--- config.mk ---
export PLATFORM = ihp-sg13g2
export DESIGN_NAME = tt_um_ay5876_univ_shift_reg
export DESIGN_NICKNAME = d
export VERILOG_FILES = /design/src/rtl/univ_shift_pkg.sv /design/src/rtl/univ_shift_if.sv /design/src/rtl/univ_shift_core.sv /design/src/rtl/tt_um_ay5876_univ_shift_reg.sv
export SDC_FILE = /design/constraint.sdc
export NUM_CORES = 1
export LEC_CHECK = 0
export ABC_AREA = 1
export BUFFER_PORTS_ARGS = -buffer_cell sg13g2_buf_4
export CAP_MARGIN = 20
export CORE_UTILIZATION = 35
export DETAILED_ROUTE_END_ITERATION = 8
export REMOVE_ABC_BUFFERS = 1
export SLEW_MARGIN = 40
export SYNTH_ARGS = -nofsm -noshare
export SYNTH_HDL_FRONTEND = slang
export SYNTH_HIERARCHICAL = 1
export SYNTH_SLANG_ARGS = --single-unit
--- constraint.sdc ---
create_clock -name clk -period 2.1 [get_ports clk]
set_input_delay 0.525 -clock clk [delete_from_list [all_inputs] [get_ports clk]]
set_output_delay 0.525 -clock clk [all_outputs]
set_load 0.03 [all_outputs]
--- src/rtl/univ_shift_pkg.sv ---
// Shared definitions for the universal shift register: mode encodings driven
// on ui_in[2:0].
package univ_shift_pkg;

  localparam int MODE_W = 3;

  typedef enum logic [MODE_W-1:0] {
    MODE_HOLD   = 3'b000,
    MODE_SHL    = 3'b001,
    MODE_SHR    = 3'b010,
    MODE_ROL    = 3'b011,
    MODE_ROR    = 3'b100,
    MODE_LOAD   = 3'b101,
    MODE_TOGGLE = 3'b110,
    MODE_ASR    = 3'b111
  } shift_mode_e;

endpackage

--- src/rtl/univ_shift_if.sv ---
// Control/data bundle between the pin wrapper (master) and the shift core (slave).
interface univ_shift_if
  import univ_shift_pkg::*;
#(
  parameter int WIDTH = 8
) ();

  shift_mode_e      mode;
  logic             sir;
  logic             sil;
  logic             sen;
  logic             sclr;
  logic [WIDTH-1:0] d;
  logic [WIDTH-1:0] q;

  modport master (output mode, sir, sil, sen, sclr, d, input q);
  modport slave  (input mode, sir, sil, sen, sclr, d, output q);

endinterface

--- src/rtl/univ_shift_core.sv ---
// Parametrised universal shift register datapath; holds the single WIDTH-bit
// register of the design.
module univ_shift_core
  import univ_shift_pkg::*;
#(
  parameter int               WIDTH     = 8,
  parameter logic [WIDTH-1:0] RESET_VAL = '0
) (
  input  logic       clk,
  input  logic       rst_n,
  univ_shift_if.slave bus
);

  logic [WIDTH-1:0] q;
  logic [WIDTH-1:0] q_nxt;

  // Clear beats enable, enable beats mode; serial inputs only reach SHL/SHR.
  always_comb begin
    q_nxt = q;
    if (bus.sclr) begin
      q_nxt = RESET_VAL;
    end else if (bus.sen) begin
      unique case (bus.mode)
        MODE_HOLD:   q_nxt = q;
        MODE_SHL:    q_nxt = {q[WIDTH-2:0], bus.sir};
        MODE_SHR:    q_nxt = {bus.sil, q[WIDTH-1:1]};
        MODE_ROL:    q_nxt = {q[WIDTH-2:0], q[WIDTH-1]};
        MODE_ROR:    q_nxt = {q[0], q[WIDTH-1:1]};
        MODE_LOAD:   q_nxt = bus.d;
        MODE_TOGGLE: q_nxt = ~q;
        MODE_ASR:    q_nxt = {q[WIDTH-1], q[WIDTH-1:1]};
      endcase
    end
  end

  always_ff @(posedge clk or negedge rst_n) begin
    if (!rst_n) begin
      q <= RESET_VAL;
    end else begin
      q <= q_nxt;
    end
  end

  assign bus.q = q;

endmodule

--- src/rtl/tt_um_ay5876_univ_shift_reg.sv ---
// Pin wrapper: maps the ui/uio/uo pins onto the shift core; no logic of its own.
module tt_um_ay5876_univ_shift_reg
  import univ_shift_pkg::*;
(
  input  logic [7:0] ui_in,
  output logic [7:0] uo_out,
  input  logic [7:0] uio_in,
  output logic [7:0] uio_out,
  output logic [7:0] uio_oe,
  input  logic       ena,
  input  logic       clk,
  input  logic       rst_n
);

  localparam int WIDTH = 8;

  univ_shift_if #(.WIDTH(WIDTH)) core_bus ();

  assign core_bus.mode = shift_mode_e'(ui_in[2:0]);
  assign core_bus.sir  = ui_in[3];
  assign core_bus.sil  = ui_in[4];
  assign core_bus.sen  = ui_in[5];
  assign core_bus.sclr = ui_in[6];
  assign core_bus.d    = uio_in;

  univ_shift_core #(
    .WIDTH     (WIDTH),
    .RESET_VAL (8'h00)
  ) u_core (
    .clk   (clk),
    .rst_n (rst_n),
    .bus   (core_bus.slave)
  );

  assign uo_out  = core_bus.q;
  assign uio_out = 8'h00;
  assign uio_oe  = 8'h00;

  // ena and ui_in[7] are deliberately ignored.
  logic unused_pins;
  assign unused_pins = &{ena, ui_in[7], 1'b0};

endmodule

==> results of run 1 <==
[per-stage QoR]
stage               instance area (sq um)  setup WS (ns)  total power [W]  util [%]  cells
finish                               1720          0.927         0.000370      45.9    150
global route                         1720          0.848         0.000390      45.9    150
CTS                                  1720          0.935         0.000371      45.9    150
detailed placement                   1690          0.778         0.000315      45.2    147
global placement                     1690          0.783         0.000314      45.2    147
floorplan                            1340          0.995         0.000277         -    123
[cell families (layout without fill, tap and decap cells)]
family / after synthesis / in the layout
simple gates: 91 / 91
flops: 8 / 8
buf+inv: 24 / 34
other cells: 1 / 16
compound gates: 1 / 1
[per-layer routing]
layer / vias up / share of wire (%) / global-route usage [%]
Metal1: 412 / - / -
Metal2: 321 / 58 / 12.4
Metal3: 2 / 41 / 6.52
Metal4: 0 / 0.38 / 0
Metal5: - / 0 / 0
[power breakdown]
group | switching, W | internal, W | total (W)
combinational | 0.0000544 | 0.0000377 | 0.0000921
clock | 0.0000289 | 0.0000281 | 0.0000572
sequential | 0.00000572 | 0.000215 | 0.000221
total | 0.0000890 | 0.000281 | 0.000370
[critical path: stages]
cell and delay, ns:
buf_4 0.07, inv_2 0.05, nand3_1 0.24, nor2_1 0.14, nor3_2 0.06, nand2_1 0.04, nand2_1 0.05, nand2_1 0.03
[worst max-delay path by stage]
stage,from,to,cells past startpoint
after global routing,ui_in[0],u_core/bus.q[2],8
after detailed placement,ui_in[0],u_core/bus.q[6],8
after floorplan,ui_in[0],u_core/bus.q[6],7
after global placement,ui_in[2],u_core/bus.q[1],8
final,ui_in[0],u_core/bus.q[2],8
after CTS,ui_in[0],u_core/bus.q[1],8
[cell usage in the layout, fill, tap and decap left out, drive strengths merged]
master | Yosys | layout
tielo | 1 | 16
inv | 7 | 7
nor2 | 14 | 14
a21oi | 1 | 1
nand4 | 1 | 1
nand2 | 45 | 45
nand3 | 9 | 9
nor3 | 6 | 6
nor2b | 16 | 16
dfrbpq | 8 | 8
buf | 17 | 27
[cell type report]
cell class,instances,area [sq um]
timing repair buffer,24,348
inverter,7,47.2
multi-input combinational,92,789
sequential,8,392
fill,249,2020
tie,16,116
clock buffer,3,27.2
==> results.md, run 1 <==
- The run finished with clean final reports.
- The worst register-to-register path begins at u_core/bus.q[0].
- The floorplan step set the die height to 97.4 um.
- After synthesis, the largest family of logic cells by area is simple AND/OR/NAND/NOR gates.
- The growth of design area from synthesis to finish is 26.4%.
- For this run, design rule violations remaining after detail routing come to 0.
- Clock tree synthesis selected as its root buffer the cell buf_2.
- At the end of routability-driven placement, the weighted congestion stood at 0.467.
- The kind of path behind the tightest hold check is flop to flop.
- The number of antenna diodes in the final layout is 0.
- The total of flip-flops plus latches after synthesis is 8.
- The number of global-route vias before repair came to 798.
- After clock tree synthesis, the clock-pin slew on the worst setup and hold paths is 0.04 ns.
- Global routing finished with a remaining overflow of 0.
- The number of buffers inserted by post-CTS setup repair is 0.
- The detailed router finished its first iteration with 33 violations.
- Data on the critical path is required at its endpoint by 2.13 ns.
- The Metal3 wire length is 1200 um.
- The peak fanout along the critical path is 7.
- After synthesis, the share of cell area in mux cells is 0%.
- Derived from the worst setup path, the maximum achievable clock frequency is 852 MHz.
- The startpoint class of the critical path is an input pin.
- The synthesized-area fraction occupied by and/or/nand/nor cells is 56.9%.
- The largest registers in the layout are u_core/bus.q x8.
- In the synthesized netlist the dominant register cell turns out to be dfrbpq_1.
- The Metal4 wire length is 11 um.
- Max-cap violations in this run came to 0.
- Dividing total power by cell area gives a power density of 215 nW/um^2.
- Once detail routing completed, the nets flagged for antenna violations numbered 0.
- The count of final max-slew check failures is 0.
- The transition time at the pin with the least slew margin is 0.275 ns.
- VDD sags by at most 2.51 mV.
- The die covers 9480 sq um.
- In the final layout, the share of cells above drive strength 1 is 26.7%.
- The count of hold-fix buffers inserted at cts is 0.
- The tapcell count is 0.
- By instance count, the leading cell after synthesis is nand2_1.
- Setup violations remaining at the end of the flow were counted as 0.
- The global-route usage over all layers is 4.53%.
- The smallest hold slack is 0.349 ns.
- The register with the highest flop count is u_core/bus.q.
- By area the synthesized netlist is led by dfrbpq_1 (29%), nand2_1 (23%), nor2b_1 (11%).
- The library cell occupying the most area in the post-synthesis netlist is dfrbpq_1.
- The worst hold path endpoint is u_core/bus.q[4].
- For this run, the number of Yosys warnings is 4.
- The period utilization is 55.9%.
- The first global-routing pass estimated 4740 um of wire.
- The netlist area before placement is 1360 sq um.
- The final wirelength is 2900 um.
- The depth of the CTS H-tree is 1.
- The max-fanout violation count is 0.
- By startpoint and endpoint, the worst setup path is classified as input pin to flop.
- The maximum number of pins on one net before global-route repair is 9.
- The die is 97.4 um wide.
- The initial cell density of the core is 36.3%.
- The number of flip-flops in the largest register is 8.
- The number of rows in the core area is 16.
- The number of vias in the routed layout is 735.
- The number of standard cells after synthesis is 125.
- The worst hold path passes through 2 cells.
- The number of gates resized after CTS is 0.
- The critical path arrival is 1.21 ns.
- The pre-antenna-repair detailed-routing pass consisted of 2 iterations.
- The Metal2 wire length is 1690 um.
- The normalized max-slew margin is 89.0%.
- In the final design database the tool counted 171 nets.
- The accumulated negative setup slack is 0 ns.
- Using the TritonRoute via totals, the vias-per-cell ratio works out to 4.90.
- The latest clock arrival within the worst-skew pair is 0.15 ns.
- The count of buffers added on input and output ports is 24.
- For this run, the register share of the synthesized area comes to 28.8%.
- The clock passes through at most 2 buffers.
- The final critical-path required period is 1.17 ns.
- During I/O placement, the number of pins put on the boundary was 43.
- The count of cell types in the netlist is 16.
- The commonest cells after synthesis are nand2_1 (44), buf_1 (16), nor2b_1 (16).
- The synthesized netlist devotes 0% of its cell area to XOR and XNOR gates.
- The number of endpoints with negative hold slack in the final report came to 0.
- Setup repair after global routing left no endpoint under its margin.
- The detail-routed net length per standard cell is 19.3 um.
- After legalization and detailed placement, the total HPWL measured 2490 um.
- In this run the biggest area consumer among cell types represents 28.8% of the synthesized area.
- In this run the critical register-to-register path is captured at u_core/bus.q[0].
- The slack of the worst reg-to-reg path is 1.37 ns.
- The share of the synthesized area in compound gates (AO/OA/AOI/OAI) is 1.07%.
- For the worst flop-to-flop path, the logic depth is 7.
- The number of clock sinks seen by CTS is 8.
- The worst-case clock skew is 0.00115 ns.
- The critical path capture point type is a flop.
- The TritonCTS clock tree is done.
- The synthesized area divided by synthesized cell count is 10.9 sq um.
- In this run the most critical hold path is launched from u_core/bus.q[4].
- The region available for standard cell placement spans 3740 sq um.
- The analysis attributes to cell leakage a power of 133 nW.
- The initial antenna violation count is 0.
- The number of clock buffers added by TritonCTS is 3.
Note: power is estimated with default switching activity, not from simulation.
==> run 2, diff against run 1 <==
==> constraint.sdc (replaced) <==
create_clock -name clk -period 1.1 [get_ports clk]
set_input_delay 0.275 -clock clk [delete_from_list [all_inputs] [get_ports clk]]
set_output_delay 0.275 -clock clk [all_outputs]
set_load 0.03 [all_outputs]
==> results.md, run 2 (synthesized netlist as in run 1, its figures left out) <==
- The run finished with clean final reports.
- The normalized max-slew margin is 92.3%.
- The fraction of power consumed by combinational cells is 25.2%.
- The slowest stage of the critical path is the buf_1 cell.
- The repair_antennas step left the layout with diodes totalling 0.
- The max-fanout violation count is 0.
- Setup violations remaining at the end of the flow were counted as 0.
- The initial antenna violation count came to 0.
- In the final routing, the length of wire on Metal2 measures 1700 um.
- The global-route usage over all layers is 4.35%.
- VDD sags by at most 3.44 mV.
- The floorplan has 16 rows.
- The die covers 9480 sq um.
- The number of max-capacitance violations reported is 0.
- The largest registers in the layout are u_core/bus.q x8.
- The number of clock sinks seen by CTS is 8.
- The total net switching power is 0.000172 W.
- The sequential share of power is 59.3%.
- The largest single stage delay on the critical path is 0.14 ns.
- The number of gates resized after CTS is 0.
- After detailed routing, the number of vias per cell comes to 4.54.
- Clock skew on the completed layout was measured at 0.00273 ns.
- The initial cell density of the core is 36.3%.
- The count of buffers added on input and output ports is 24.
- The detailed router's first-iteration violation count is 27.
- The count of nets left with antenna violations once routing finished came out at 0.
- The total placed cells including tap cells is 151.
- The number of buffers and inverters on the critical path is 3.
- The depth of the CTS H-tree is 1.
- The highest achievable clock rate is 1140 MHz.
- In this run the worst path has a maximum fanout of 7.
- After detailed routing, the Metal4 layer carries 0 um of wire.
- Compared with the post-synthesis result, the final layout area differs by 28.7%.
- Of the cells placed in the final design, the portion with a size suffix greater than 1 is 26.6%.
- The transition time at the pin with the least slew margin is 0.194 ns.
- The final HPWL from detailed placement is 2510 um.
- The areal power density over the cells is 406 nW/um^2.
- The number of buffers inserted by post-CTS setup repair is 0.
- The kind of path behind the tightest hold check is input pin to async pin.
- The maximum number of pins on one net before global-route repair is 9.
- The clock period could shrink to 0.879 ns.
- After detailed placement, the total cell area comes to 1720 sq um.
- Cell internal power was estimated by the tool at 0.000539 W.
- In the final timing run, aggregate negative setup slack is 0 ns.
- Dividing the detail-routed wire length by the instance count gives 18.7 um.
- The TritonCTS clock tree is done.
- The count of hold-fix buffers inserted at cts is 0.
- The critical path is of the input pin to flop type.
- The clock tree root driver cell is buf_2.
- The width of the die is 97.4 um.
- The critical path capture point type is a flop.
- Pin placement for this block handled 43 I/O pins.
- Tap insertion was completed with 0 tapcells.
- The first-pass detailed-route iteration total is 3.
- The leading cell type in the layout, fill and taps excluded is nand2_1.
- In the finished design, the share of the clock period the worst path needs comes to 79.9%.
- The total overflow left after global routing is 0.
- The number of global-route vias before repair is 756.
- The number of flip-flops in the largest register is 8.
- Data on the critical path is required at its endpoint by 1.13 ns.
- The count of final max-slew check failures was 0.
- The count of unresolved DRC violations after routing is 0.
- Data arrives at the worst endpoint at 0.91 ns.
- The finished layout holds 154 standard cells, fillers aside.
- The maximum clock path buffer count is 2.
- Routability-driven placement finished with a final weighted congestion of 0.467.
- The clock share of power is 15.5%.
- Clock-pin slew was measured on the worst setup and hold paths at 0.04 ns.
- The register with the highest flop count is u_core/bus.q.
- The number of endpoints with negative hold slack in the final report is 0.
- Traced cell by cell, the critical path runs through buf_4 > inv_4 > nand3_1 > nand3_1 > buf_1 > nand2_1 > nand2_1 > nand2_1 > nand2_1.
- Setup repair after global routing left no endpoint under its margin.
- The routed design has 2880 um of wire.
- The latest clock arrival within the worst-skew pair is 0.15 ns.
- The global-route wire length before repair is 4560 um.
- The switching power share of the total is 24.2%.
- TritonCTS created 3 clock buffers.
- The final route contains 699 vias.
- Among cell families on the critical path, the largest total delay comes from simple AND/OR/NAND/NOR gates.
- The cell seen most often among critical-path stages is nand2_1.
- The floorplan step defined a core boundary enclosing 3740 sq um.
- The startpoint class of the critical path is an input pin.
- The count of nets after finishing is 175.
- After detailed routing, the Metal3 layer carries 1180 um of wire.
- In this run the vertical extent of the chip is 97.4 um.
- For this design the static power due to leakage is 131 nW.
- The cell area after layout is 1750 sq um.
- Leaving out fill and tap cells, the most frequent cells in the layout are nand2_1 (44), buf_4 (24), tielo (16), nor2b_1 (16), nor2_1 (12).
==> run 2: changes by cell type in the layout (fill, tap and decap cells not counted) <==
cell / change
buf_1: +3
buf_2: +1
==> run 2: worst register-to-register path: stages (launching register included) <==
cell      delay (ns)
dfrbpq_1        0.23
inv_1           0.06
nand4_1         0.05
nand2_1         0.05
nor2_1          0.06
nand2_1         0.07
nand2_1         0.04
nand2_1         0.04
==> run 2: through the flow <==
step / util (%) / worst slack [ns] / total power [W] / hold WS, ns
global placement: 46.0 / 0.0639 / 0.000603 / 0.337
CTS: 46.8 / 0.214 / 0.000712 / 0.337
floorplan: - / 0.245 / 0.000530 / 0.372
global route: 46.8 / 0.143 / 0.000744 / 0.336
detailed placement: 46.0 / 0.0579 / 0.000605 / 0.340
finish: 46.8 / 0.221 / 0.000710 / 0.338
==> run 2: routing by layer <==
layer	track usage, %	share of wire, %	up-vias
Metal4	0	0	0
Metal2	12.1	59	278
Metal1	-	-	421
Metal5	0	0	-
Metal3	6.13	41	0
==> run 2: path summary, 6_finish.rpt <==
path	startpoint	endpoint	slack, ns	depth (start not counted)
worst max-delay path	ui_in[2]	u_core/bus.q[6]	0.22	9
worst min-delay path	rst_n	u_core/bus.q[3]	0.34	1
worst max register to register	u_core/bus.q[0]	u_core/bus.q[0]	0.38	7
worst min register to register	u_core/bus.q[4]	u_core/bus.q[4]	0.35	2
max in group asynchronous	rst_n	u_core/bus.q[7]	0.74	1
min in group clk	u_core/bus.q[4]	u_core/bus.q[4]	0.35	2
==> run 2: area by class of cell <==
| class | instances | area [sq um] |
|---|---|---|
| flip-flops and latches | 8 | 392 |
| fillers | 243 | 1990 |
| multi-input cells | 92 | 789 |
| repair buffers | 28 | 379 |
| clock buffers | 3 | 27.2 |
| tie cells | 16 | 116 |
| inverters | 7 | 47.2 |
==> run 2: power groups by stage <==
stage | combinational [W] | clock (W) | sequential [W]
after floorplan | 0.0000943 | 0 | 0.000435
after global placement | 0.000177 | 0 | 0.000426
after detailed placement | 0.000178 | 0 | 0.000427
after CTS | 0.000178 | 0.000113 | 0.000422
after global routing | 0.000197 | 0.000124 | 0.000422
final | 0.000179 | 0.000110 | 0.000421
